File: src/rtl/rom_stream_reader.sv
// rom_stream_reader: walks a synchronous table ROM from a base address
// and streams its words out on valid/ready with a last-word marker.
module rom_stream_reader #(
    parameter int AW    = 8,
    parameter int DW    = 16,
    parameter int DEPTH = 4
) (
    input  logic          clk,
    input  logic          rst_n,
    input  logic          start,
    input  logic [AW-1:0] base_addr,
    input  logic [AW:0]   length,
    input  logic          abort,
    output logic          busy,
    output logic          done,
    output logic [AW-1:0] rom_addr,
    input  logic [DW-1:0] rom_q,
    output logic [DW-1:0] out_data,
    output logic          out_valid,
    input  logic          out_ready,
    output logic          out_last
);

    localparam int PW = (DEPTH > 1) ? $clog2(DEPTH) : 1;
    localparam int CW = $clog2(DEPTH + 1);
    localparam logic [AW:0] ONE = (AW+1)'(1);

    typedef enum logic [1:0] {
        IDLE,
        FETCH,
        DRAIN
    } state_t;

    state_t state;
    state_t state_nx;

    logic [AW-1:0] addr_q;
    logic [AW:0]   rem_q;
    logic          s1_v;
    logic          s1_last;
    logic          s2_v;
    logic          s2_last;
    logic          done_q;
    logic          done_nx;

    logic [DW-1:0] fifo_data [DEPTH];
    logic          fifo_last [DEPTH];
    logic [PW-1:0] wr_ptr;
    logic [PW-1:0] rd_ptr;
    logic [CW-1:0] fifo_cnt;
    logic [CW+1:0] inflight;

    logic first_issue;
    logic issue;
    logic credit_ok;
    logic push;
    logic pop;
    logic final_hs;

    function automatic logic [PW-1:0] ptr_inc(input logic [PW-1:0] p);
        return (p == PW'(DEPTH - 1)) ? '0 : p + PW'(1);
    endfunction

    // Words already owned by the reader: buffered plus both pipeline stages.
    assign inflight  = (CW+2)'(fifo_cnt) + (CW+2)'(s1_v) + (CW+2)'(s2_v);
    assign credit_ok = inflight < (CW+2)'(DEPTH);

    assign push      = s2_v;
    assign out_valid = (fifo_cnt != '0);
    assign out_data  = fifo_data[rd_ptr];
    assign out_last  = out_valid & fifo_last[rd_ptr];
    assign pop       = out_valid & out_ready;
    assign final_hs  = pop & out_last;

    assign busy = (state != IDLE);
    assign done = done_q;

    // Control state and the registered completion pulse.
    always_ff @(posedge clk or negedge rst_n) begin
        if (!rst_n) begin
            state  <= IDLE;
            done_q <= 1'b0;
        end else begin
            state  <= state_nx;
            done_q <= done_nx;
        end
    end

    // Next state, issue decisions and completion; abort overrides all.
    always_comb begin
        state_nx    = state;
        first_issue = 1'b0;
        issue       = 1'b0;
        done_nx     = 1'b0;
        if (abort) begin
            state_nx = IDLE;
        end else begin
            case (state)
                IDLE: begin
                    if (start && !done_q) begin
                        if (length == '0) begin
                            done_nx = 1'b1;
                        end else begin
                            first_issue = 1'b1;
                            state_nx    = (length == ONE) ? DRAIN : FETCH;
                        end
                    end
                end
                FETCH: begin
                    if (credit_ok) begin
                        issue = 1'b1;
                        if (rem_q == ONE) begin
                            state_nx = DRAIN;
                        end
                    end
                end
                DRAIN: begin
                    if (final_hs) begin
                        state_nx = IDLE;
                        done_nx  = 1'b1;
                    end
                end
                default: state_nx = IDLE;
            endcase
        end
    end

    // Address/remaining counters and the two-stage read pipeline.
    always_ff @(posedge clk or negedge rst_n) begin
        if (!rst_n) begin
            rom_addr <= '0;
            addr_q   <= '0;
            rem_q    <= '0;
            s1_v     <= 1'b0;
            s1_last  <= 1'b0;
            s2_v     <= 1'b0;
            s2_last  <= 1'b0;
        end else if (abort) begin
            addr_q  <= '0;
            rem_q   <= '0;
            s1_v    <= 1'b0;
            s1_last <= 1'b0;
            s2_v    <= 1'b0;
            s2_last <= 1'b0;
        end else begin
            s2_v    <= s1_v;
            s2_last <= s1_last;
            s1_v    <= first_issue | issue;
            if (first_issue) begin
                rom_addr <= base_addr;
                addr_q   <= base_addr + AW'(1);
                rem_q    <= length - ONE;
                s1_last  <= (length == ONE);
            end else if (issue) begin
                rom_addr <= addr_q;
                addr_q   <= addr_q + AW'(1);
                rem_q    <= rem_q - ONE;
                s1_last  <= (rem_q == ONE);
            end else begin
                s1_last <= 1'b0;
            end
        end
    end

    // Prefetch FIFO; the credit check keeps pushes from ever finding it full.
    always_ff @(posedge clk or negedge rst_n) begin
        if (!rst_n) begin
            wr_ptr   <= '0;
            rd_ptr   <= '0;
            fifo_cnt <= '0;
            for (int i = 0; i < DEPTH; i++) begin
                fifo_data[i] <= '0;
                fifo_last[i] <= 1'b0;
            end
        end else if (abort) begin
            wr_ptr   <= '0;
            rd_ptr   <= '0;
            fifo_cnt <= '0;
        end else begin
            if (push) begin
                fifo_data[wr_ptr] <= rom_q;
                fifo_last[wr_ptr] <= s2_last;
                wr_ptr            <= ptr_inc(wr_ptr);
            end
            if (pop) begin
                rd_ptr <= ptr_inc(rd_ptr);
            end
            case ({push, pop})
                2'b10:   fifo_cnt <= fifo_cnt + CW'(1);
                2'b01:   fifo_cnt <= fifo_cnt - CW'(1);
                default: fifo_cnt <= fifo_cnt;
            endcase
        end
    end

endmodule

File: config.mk
export PLATFORM = ihp-sg13g2
export DESIGN_NAME = rom_stream_reader
export DESIGN_NICKNAME = d
export VERILOG_FILES = /design/src/rtl/rom_stream_reader.sv
export SDC_FILE = /design/constraint.sdc
export NUM_CORES = 1
export LEC_CHECK = 0
export ABC_AREA = 1
export ABC_CLOCK_PERIOD_IN_PS = 1400
export BUFFER_PORTS_ARGS = -buffer_cell sg13g2_buf_4
export CORE_AREA = 30 30 186 189
export DETAILED_ROUTE_END_ITERATION = 10
export DIE_AREA = 0 0 216 219
export PLACE_DENSITY = 0.6
export SLEW_MARGIN = 20
export SYNTH_ARGS = -nofsm -noshare
export SYNTH_HDL_FRONTEND = slang
export SYNTH_SLANG_ARGS = --single-unit
export TNS_END_PERCENT = 20
File: constraint.sdc
create_clock -name clk -period 1.4 [get_ports clk]
set_input_delay 0.28 -clock clk [delete_from_list [all_inputs] [get_ports clk]]
set_output_delay 0.28 -clock clk [all_outputs]
set_load 0.01 [all_outputs]
=== Yosys cells after proc, flatten, opt, wreduce, memory -nomap -nowiden ===
Index checks and enable logic that the tools add are counted.

* Register bits after elaboration: 107
* Input bits: 38
* Output and inout bits: 28
* Logic and storage cells: 123

* $add $sub $neg: 10
* $lt $le $gt $ge: 4
* Equal/unequal tests: 13
* Muxes and demuxes: 54
* Bitwise operators: 7
* Reduce and logical (&&, ||, !) cells: 15

{| class="wikitable"
|+ Operators by type and width
! kind !! number
|-
| 64-bit bitwise mux || 1
|-
| 16-bit two-way mux || 3
|-
| 8-bit two-way mux || 5
|-
| 16-bit binary-select mux with 2-bit select || 1
|-
| 16-bit demux with 2-bit select || 1
|-
| 9-bit two-way mux || 3
|-
| 2-bit two-way mux || 13
|-
| 1-bit two-way mux || 20
|-
| 9-bit by 1-bit == test with 1-bit output, second input constant || 2
|-
| 9-bit by 1-bit subtractor with 9-bit output, second input constant || 2
|-
| 8-bit by 1-bit adder with 8-bit output, second input constant || 2
|-
| 3-bit inequality test, second input constant || 5
|-
| 9-bit logical NOT || 1
|-
| 3-bit nonzero test || 3
|-
| 2-bit == test, second input constant || 4
|-
| 2-bit nonzero test || 4
|-
| 3-bit greater-or-equal comparator, second input constant || 2
|-
| 2-bit NOT with 3-bit output || 2
|-
| 2-bit one-hot mux with 3 select lines || 1
|-
| 3-bit one-hot mux with 2 select lines || 1
|-
| 4-bit by 1-bit adder with 5-bit output || 1
|-
| 5-bit by 3-bit less-than comparator with 1-bit output, second input constant || 1
|-
| 5-bit AND reduction || 1
|-
| 2-bit by 1-bit adder with 2-bit output, second input constant || 2
|-
| 17 further kinds || 22
|}

=== Longest topological paths before layout ===
Gate-level depths: netlist of run 1.

* Depth after elaboration: 9
* Mapped depth: 14
* Gate-level depth less buffers: 13

=== Worst setup path after synthesis of run 1 ===
No wires, ideal clock.

* Kind: in2reg
* Start point: input port length[4]
* End point: register addr_q[7]
* Setup time: 0.118 ns
* Data arrival time: 1.292 ns
* Required time: 1.282 ns
* Path slack: -0.010 ns
* Stages: 14
* Buffers on the path: 1
* Cells stage by stage: nor2_2 > nand2_2 > nor2b_2 > nand2_2 > nand3_1 > buf_8 > nand2_2 > nand2_2 > nand3_1 > nor3_2 > nand3_1 > nand2_1 > nand3_1 > nand2_1

* Cells in the longest elaborated chain, start to end: 7
* Elaborated cells between the ends (all ways): 8
* Those cells by class: mux: 6; reduce/logical: 2

{| class="wikitable"
|+ Ends and longest elaborated chain
! what !! RTL line !! source
|-
| start: declaration || 12 || <nowiki>input logic [AW:0] length,</nowiki>
|-
| 9-bit logical NOT (*) || 101 || <nowiki>if (length == '0) begin</nowiki>
|-
| 1-bit two-way mux (*) || 101 ||
|-
| 1-bit two-way mux (*) || 100 || <nowiki>if (start && !done_q) begin</nowiki>
|-
| 1-bit two-way mux (*) || 98 || <nowiki>case (state)</nowiki>
|-
| 1-bit two-way mux (*) || 95 || <nowiki>if (abort) begin</nowiki>
|-
| 8-bit two-way mux || 149 || <nowiki>if (first_issue) begin</nowiki>
|-
| 8-bit two-way mux || 138 || <nowiki>end else if (abort) begin</nowiki>
|-
| end signal: assignment || 151 || <nowiki>addr_q <= base_addr + AW'(1);</nowiki>
|-
| end signal: assignment || 156 || <nowiki>addr_q <= addr_q + AW'(1);</nowiki>
|-
| end: declaration || 37 || <nowiki>logic [AW-1:0] addr_q;</nowiki>
|}

Every way passes the cells marked *; elsewhere a longest branch is shown, timed or not.
A chain may end at the register's enable or synchronous reset.

=== Worst setup path in the final report of run 1 ===
* Start point: register state[0]
* End point: register addr_q[7]

* Cells in the longest elaborated chain, start to end: 5
* Elaborated cells between the ends (all ways): 9
* Those cells by class: eq/ne: 1; mux: 6; reduce/logical: 2

{| class="wikitable"
|+ Ends and longest elaborated chain
! what !! RTL line !! source
|-
| start: declaration || 34 || <nowiki>state_t state;</nowiki>
|-
| start signal: assignment || 84 || <nowiki>state <= state_nx;</nowiki>
|-
| 2-bit logical NOT || 98 ||
|-
| 1-bit two-way mux || 98 ||
|-
| 1-bit two-way mux || 95 ||
|-
| 8-bit two-way mux || 149 ||
|-
| 8-bit two-way mux || 138 ||
|}

Parallel ways exist; a longest one is shown, timed or not.

==> results of run 1 <==
==> report_power, final <==
group	internal, mW	switching [mW]
combinational	1.45	1.58
clock	1.72	0.885
sequential	5.27	0.311
total	8.44	2.78
==> cell usage in the layout, fill, tap and decap left out, drive strengths merged <==
cell,netlist,routed
a21o,2,2
a21oi,52,52
a22oi,19,19
and2,1,1
and3,2,2
buf,34,197
dfrbpq,107,107
inv,66,71
mux2,1,1
nand2,142,142
nand2b,2,2
nand3,29,29
nand3b,1,1
nand4,7,7
nor2,37,37
nor2b,2,2
nor3,12,12
nor4,3,3
o21ai,104,104
xnor2,4,4
xor2,2,2
==> layout make-up <==
cell class / instances / share of cell area
Clock buffer: 17 / 0.06173
Clock inverter: 5 / 0.002242
Inverter: 66 / 0.03049
Multi-Input combinational cell: 422 / 0.3039
Sequential cell: 107 / 0.4323
Timing Repair Buffer: 180 / 0.1694
==> sequential cells by signal, summed over array words and instances, names as in the netlist, 2 cells and up <==
name,flops
fifo_cnt,3
fifo_data,64
addr_q,8
rd_ptr,2
rom_addr,8
fifo_last,4
state,2
rem_q,9
wr_ptr,2
==> per-layer routing <==
layer / up-vias / track usage / wire length (microns)
Metal1: 2512 / - / -
Metal2: 2140 / 0.1385 / 10670
Metal4: 0 / 0 / 350
Metal3: 79 / 0.09199 / 8716
Metal5: - / 0 / 0
==> path summary, 6_finish.rpt <==
kind | from | endpoint | slack (ns) | cells past startpoint
setup / recovery | state[0] | addr_q[7] | 0.03 | 12
hold reg to reg | s1_last | s2_last | 0.26 | 1
setup reg to reg | state[0] | addr_q[7] | 0.03 | 12
max in group asynchronous | rst_n | fifo_last[1] | 0.77 | 3
hold / removal | rst_n | addr_q[7] | 0.20 | 1
min in group clk | rom_q[7] | fifo_data[39] | 0.21 | 3
==> metrics by stage <==
stage	hold slack, ns	setup WS, ns
after CTS	0.1842	0.005077
after detailed placement	0.2494	-0.1063
after global placement	0.2501	-0.09765
final	0.1977	0.03205
after global routing	0.1764	-0.09496
after floorplan	0.2464	-0.009250
==> critical path, cell delays in order, from the launching register on <==
cell and delay (ns):
sg13g2_dfrbpq_2 0.19, sg13g2_nor2_2 0.07, sg13g2_inv_2 0.04, sg13g2_nor2_2 0.09, sg13g2_buf_2 0.11, sg13g2_nand4_1 0.14
sg13g2_nand2_2 0.06, sg13g2_nand3_1 0.12, sg13g2_nor3_2 0.15, sg13g2_nand3_1 0.13, sg13g2_nand2_1 0.05, sg13g2_nand3_1 0.07
sg13g2_nand2_1 0.04
==> kinds of logic (layout without fill, tap and decap cells) <==
logic type | Yosys count | after routing
simple gates | 238 | 238
compound gates | 177 | 177
xor+xnor | 6 | 6
flops | 107 | 107
buf+inv | 100 | 268
mux | 1 | 1
==> repair_timing <==
action,4_1_cts,5_1_grt
setup endpoints to repair,17,25
resized for setup,25,17
pin swaps,4,16
setup buffers,1,3
==> results.md, run 1 <==
- The flow ran to the end, but the final reports show violations.
- The checks that failed: max-fanout violations.
- The worst clock skew is around 0.0046 ns.
- The achievable frequency is ~730 MHz.
- Setup violations remaining at the end of the flow were counted as 0.
- The maximum clock insertion buffer count is 2.
- Of the cells placed in the final design, the portion with a size suffix greater than 1 is 0.1932.
- The fill cell instance count of the final layout is between 1000 and 1500.
- After routing the design area is ~12000 sq um.
- The clock period minus worst slack is about 1.4 ns.
- The final number of hold-violating endpoints is 0.
- The number of vias in the routed layout is about 4700.
- The floorplan has 42 rows.
- The core occupancy in the finished layout is 0.4916.
- The number of clock sinks is between 100 and 150.
- The transition time at the pin with the least slew margin is 0.2335 ns.
- The netlist area before placement is roughly 9600 sq um.
- Summed over all instances, the cell type with the most area after synthesis is sg13g2_dfrbpq_1.
- The first global-routing pass estimated 31110 microns of wire.
- The maximum number of pins on one net before global-route repair is 17.
- Compared with the post-synthesis result, the final layout area differs by 27.07%.
- The required time at the worst-slack endpoint is approximately 1.6 ns.
- The x dimension of the die is between 200 and 250 microns.
- At the end of the flow, the number of nets in the layout was about 830.
- The cell leakage power is between 800 and 900 nW.
- Setup repair after global routing could not meet its margin everywhere.
- The via count of the first global-routing pass is between 4000 and 5000.
- Routability-driven placement finished with a final weighted congestion of between 0.5 and 0.6.
- STA classifies the critical path endpoint as a flip-flop.
- The share of the Yosys chip area taken by registers is 0.5488.
- The number of max-fanout violations in the final report is 1.
- The cell total after placement is around 770.
- Of the total synthesized cell area, the portion taken by AND, OR, NAND and NOR gates is 0.2019.
- In this run, synthesis produced a sequential element count of roughly 110.
- The cell count after synthesis is ~630.
- The most repeated cell in the gate-level netlist after synthesis is sg13g2_nand2_1.
- The detailed placer's ending HPWL is ~15000 microns.
- The final layout contains routed wiring with a total length of between 15000 and 20000 microns.
- The die area is around 47000 sq um.
- The worst-skew pair later-pin latency is about 0.30 ns.
- The final max-slew violation count came to 0.
- The region available for standard cell placement spans about 25000 sq um.
- The total power consumption of the routed design is ~11 mW.
- After synthesis, the largest family of logic cells by area is simple AND/OR/NAND/NOR gates.
- Buffers placed on the I/O ports in this run total 65.
- The count of synthesis-stage warnings from yosys is 1.
- The most used flip-flop cell after synthesis is sg13g2_dfrbpq_1.
- Across the run, the number of max-cap violations was 0.
- The sequential cells in the finished layout cover a total of around 5200 sq um.
- The area fraction in compound gates after synthesis came to 0.1724.
- The worst-case IR drop observed on VDD is approximately 39 mV.
- The sum of negative setup slack is 0 ns.
- Of all nets on the critical path, the largest fanout is 4.
- The placed standard-cell area is 11170 sq um.
- The data arrival time at the worst-slack endpoint is approximately 1.6 ns.
- After synthesis, the share of cell area in mux cells is 0.001899.
- The detail route stage leaves a number of antenna-violating nets equal to 0.
- Ranked by total cell area, the synthesized netlist is headed by sg13g2_dfrbpq_1 55%, sg13g2_nand2_1 10%, sg13g2_o21ai_1 9.9%.
- The clock tree from TritonCTS is done.
- The number of different library cells in the post-synthesis netlist is 27.
- The class of the most critical hold timing path is in2async.
- The setup path with the least slack is of type reg2reg.
- The mean instance size in the synthesized netlist is 15.19 sq um.
- Dividing the final minimum period by the clock period gives 0.9771.
- STA classifies the critical path startpoint as a flip-flop.
- The number of iterations in the first detailed-routing pass is 4.
- The number of top-level pins is 66.
- The routed wirelength normalized by instance count is ~25 microns.
- For this configuration, the core starts out at a cell density of 0.3869.
- The commonest cells after synthesis are 134 x sg13g2_nand2_1, 107 x sg13g2_dfrbpq_1, 104 x sg13g2_o21ai_1.
- The initial antenna violation count was 0.
- The post-CTS clock slew at the launch and capture registers of the worst setup and hold paths is about 0.030 ns.
- The die span in y is about 220 microns.
- The area share of the leading cell type in the synthesized netlist is 0.5488.
- Of the total synthesized cell area, the portion taken by XOR and XNOR cells is 0.009117.
- The repair_antennas step left the layout with diodes totalling 0.
- The starting DRC count in detailed routing is 185.
- Measured against its own limit, the worst slew margin works out to 0.9069.
- The H-tree depth reported by CTS is 4.
- In the global route stage, overall resource usage came out at 0.05632.
- The number of clock buffers added by TritonCTS is 17.
- The flow inserted 0 tap cells.
- Summing all multi-input logic gate instances after layout gives between 3000 and 4000 sq um.
- The DRC violations left is 0.
- The net count after synthesis is 667.
- In this run the power density over the cells is ~920 nW/um^2.
- The post-detailed-route via-to-cell ratio is ~5.9.
- After the flow finishes, the layout carries non-filler instances totaling roughly 800.
- Summed over all layers, the global routing overflow is 0.
- For this design, the CTS-stage hold fixing added 0 buffers.
- Clock tree synthesis selected as its root buffer the cell sg13g2_buf_8.
Note: power is estimated with default switching activity, not from simulation.
==> run 2: changes to the inputs <==
==> constraint.sdc (replaced) <==
create_clock -name clk -period 1.4 [get_ports clk]
set_input_delay 0.14 -clock clk [delete_from_list [all_inputs] [get_ports clk]]
set_output_delay 0.14 -clock clk [all_outputs]
set_load 0.01 [all_outputs]
==> run 2 against run 1 <==
  * The flow still finishes with violations (max-fanout violations)
  * Clock power is essentially flat
  * Non-clock buffer count shrank 18
  * Critical path depth grew 1
  * Routed wire length grew 0.72%
  * Worst setup slack lost 0.025 ns
  * Utilization shrank 1.0 points
==> results.md, run 2 (same netlist as run 1, synthesis figures left out) <==
- Run status: complete, but fails checks (unchanged).
- Failing checks: max-fanout violations (unchanged).
- The placeable core region came to 24690 sq um (unchanged).
- The worst slew margin relative to its limit is 0.9007 (was 0.9069).
- The non-filler instance count after layout is 779 (was 797).
- The worst setup slack after placement is -0.02841 ns (was -0.1063 ns).
- The initial antenna violation count is 0 (unchanged).
- The final max-slew violation count came to 0 (unchanged).
- The via count of the first global-routing pass is 4881 (was 4911).
- The clock tree from TritonCTS is done (unchanged).
- The type of the setup path with the least slack was reg2reg (unchanged).
- The clock root buffer is sg13g2_buf_8 (unchanged).
- The aggregate global-route resource usage is 0.05578 (was 0.05632).
- The number of iterations in the first detailed-routing pass is 4 (unchanged).
- The category of the worst setup path launch point is a flip-flop (unchanged).
- The required time at the worst-slack endpoint was 1.58 ns (was 1.59 ns).
- The wire length on Metal4 is 498 microns (was 350 microns).
- The global placer's final weighted congestion is 0.5244 (was 0.5276).
- The largest register by flop count is fifo_data (unchanged).
- The final worst setup slack came to 0.007503 ns (was 0.03205 ns).
- The capturing element type of the critical path is a flip-flop (unchanged).
- The power per unit of standard cell area is 932.8 nW/um^2 (was 924.6 nW/um^2).
- The die area is 47300 sq um (unchanged).
- The initial cell density of the core came to 0.3869 (unchanged).
- The sum of routed wire segments on Metal2 is 10530 microns (was 10670 microns).
- The number of buffers created by CTS is 17 (unchanged).
- The synthesis-to-finish area growth is 24.39% (was 27.07%).
- The number of vias in the routed layout is 4718 (was 4731).
- The maximum clock insertion buffer count came to 2 (unchanged).
- The length of routed Metal3 wiring is 8851 microns (was 8716 microns).
- The total power consumption of the routed design is 11.08 mW (was 11.22 mW).
- The post-CTS clock slew at the launch and capture registers of the worst setup and hold paths is 0.03 ns (about the same).
- The fill cell instance count of the final layout is 1490 (was 1449).
- The transition time at the pin with the least slew margin came to 0.2490 ns (was 0.2335 ns).
- The total wirelength of the detailed-routed design is 19880 microns (was 19740 microns).
- Setup repair after global routing missed its margin: true (unchanged).
- The cell total after placement came to 744 (was 771).
- The wire length of the first global-routing pass is 31210 microns (was 31110 microns).
- The number of max-fanout violations in the final report was 1 (unchanged).
- The class of the most critical hold timing path is in2async (unchanged).
- The sum of negative setup slack came to 0 ns (unchanged).
- The worst vdd rail ir drop is 46.24 mV (was 39.11 mV).
- The worst-skew pair later-pin latency is 0.29 ns (was 0.30 ns).
- The H-tree depth reported by CTS is 4 (unchanged).
- The clock period minus worst slack is 1.392 ns (was 1.368 ns).
- The starting DRC count in detailed routing is 180 (was 185).
- The number of tap cells inserted was 0 (unchanged).
- The worst clock skew is 0.005374 ns (was 0.004570 ns).
- The worst reg2reg path startpoint is state[0] (unchanged).
- The number of top-level pins was 66 (unchanged).
- Leading cell types in the layout, fill and taps excluded: 132 x sg13g2_nand2_1, 104 x sg13g2_o21ai_1, 102 x sg13g2_dfrbpq_1 (was 133 x sg13g2_nand2_1, 104 x sg13g2_o21ai_1, 104 x sg13g2_dfrbpq_1).
- The fraction of layout cells with a size suffix above 1 is 0.1784 (was 0.1932).
- The floorplan row count is 42 (unchanged).
- The post-detailed-route via-to-cell ratio is 6.056 (was 5.936).
- The final period utilization is 0.9946 (was 0.9771).
- The cell leakage power is 866.8 nW (was 860.8 nW).
- The register area came to 5251 sq um (was 5247 sq um).
- The commonest non-fill, non-tap cell in the layout is sg13g2_nand2_1 (unchanged).
- The count of buffers inserted at the top-level ports is 65 (unchanged).
- The final number of hold-violating endpoints is 0 (unchanged).
- Top Registers: fifo_data: 64 flops, rem_q: 9 flops (unchanged).
- The critical path startpoint was state[0] (unchanged).
- The die span in y is 219 microns (unchanged).
- The data arrival time at the worst-slack endpoint came to 1.57 ns (was 1.55 ns).
- The top fanout value on the critical path is 7 (was 4).
- The core occupancy in the finished layout is 0.4813 (was 0.4916).
- The DRC violations left came to 0 (unchanged).
- The global route total overflow is 0 (unchanged).
- The achievable frequency is 718.1 MHz (was 731.0 MHz).
- The count of max-cap constraint violations was 0 (unchanged).
- The count of inserted antenna diode cells is 0 (unchanged).
- The number of flip-flops under the largest register name is 64 (unchanged).
- The count of nets left with antenna violations after detail routing was 0 (unchanged).
- The maximum number of pins on one net before global-route repair is 17 (unchanged).
- The x dimension of the die is 216 microns (unchanged).
- The number of endpoints failing setup at the final stage was 0 (unchanged).
- The number of nets in the final layout is 814 (was 832).
- The number of clock sinks is 107 (unchanged).
- The detailed placer's ending HPWL was 15430 microns (was 15410 microns).
- The area of the multi-input gates is 3700 sq um (was 3689 sq um).
- The routed wirelength normalized by instance count came to 25.52 microns (was 24.76 microns).
## run 2: changes by cell type in the layout (fill, tap and decap cells not counted), moves of 2 or more
| cell | delta |
|---|---|
| sg13g2_a21oi_1 | -2 |
| sg13g2_a21oi_2 | +2 |
| sg13g2_buf_2 | -2 |
| sg13g2_buf_4 | -14 |
| sg13g2_buf_8 | -5 |
| sg13g2_dfrbpq_1 | -2 |
| sg13g2_dfrbpq_2 | +2 |
## run 2: final timing paths
check / cells past startpoint / endpoint / slack, ns
setup reg to reg: 13 / addr_q[7] / 0.008
hold / removal: 1 / fifo_data[57] / 0.05
min in group clk: 3 / fifo_data[39] / 0.08
hold reg to reg: 1 / s2_last / 0.26
max in group asynchronous: 3 / rem_q[2] / 0.82
setup / recovery: 13 / addr_q[7] / 0.008
## run 2: stage by stage
stage	hold WS (ns)	instance area (sq um)
5_1_grt	0.02769	11880
2_1_floorplan	0.2370	9553
4_1_cts	0.03677	11700
3_5_place_dp	0.2492	10900
3_3_place_gp	0.2485	10900
6_report	0.04626	11880
## run 2: where the power goes
group | switching [mW] | total, mW | internal, mW
clock network | 0.865 | 2.59 | 1.72
registers | 0.322 | 5.60 | 5.28
logic | 1.58 | 2.90 | 1.32
total | 2.77 | 11.1 | 8.31
## run 2: layout make-up
class / count / share of cell area
Sequential cell: 107 / 0.4419
Multi-Input combinational cell: 422 / 0.3113
Inverter: 66 / 0.03130
Clock inverter: 5 / 0.002290
Timing Repair Buffer: 162 / 0.1501
Clock buffer: 17 / 0.06306
## run 2: critical path, cell delays in order (launching register included)
cell             delay, ns
sg13g2_dfrbpq_2       0.19
sg13g2_nor2_2         0.07
sg13g2_inv_2          0.05
sg13g2_nor2_2         0.10
sg13g2_nand3_1        0.14
sg13g2_buf_8          0.12
sg13g2_buf_16         0.08
sg13g2_a21oi_2        0.07
sg13g2_inv_2          0.04
sg13g2_nor3_2         0.10
sg13g2_buf_2          0.12
sg13g2_nand4_1        0.10
sg13g2_nand3_1        0.06
sg13g2_nand2_1        0.04
## run 2: routing by layer
layer | vias to the layer above | track usage | share of wire
Metal2 | 2152 | 0.1351 | 0.53
Metal1 | 2471 | - | -
Metal4 | 0 | 0 | 0.025
Metal5 | - | 0 | 0
Metal3 | 95 | 0.09270 | 0.45
## run 2: repair_timing
action                                 4_1_cts  5_1_grt
hold buffers                                 1        0
setup endpoints to repair                   14       42
endpoints found under the hold margin        1        0
gates resized for setup                      5       24
setup buffers                                0       12
pin swaps                                    1       10
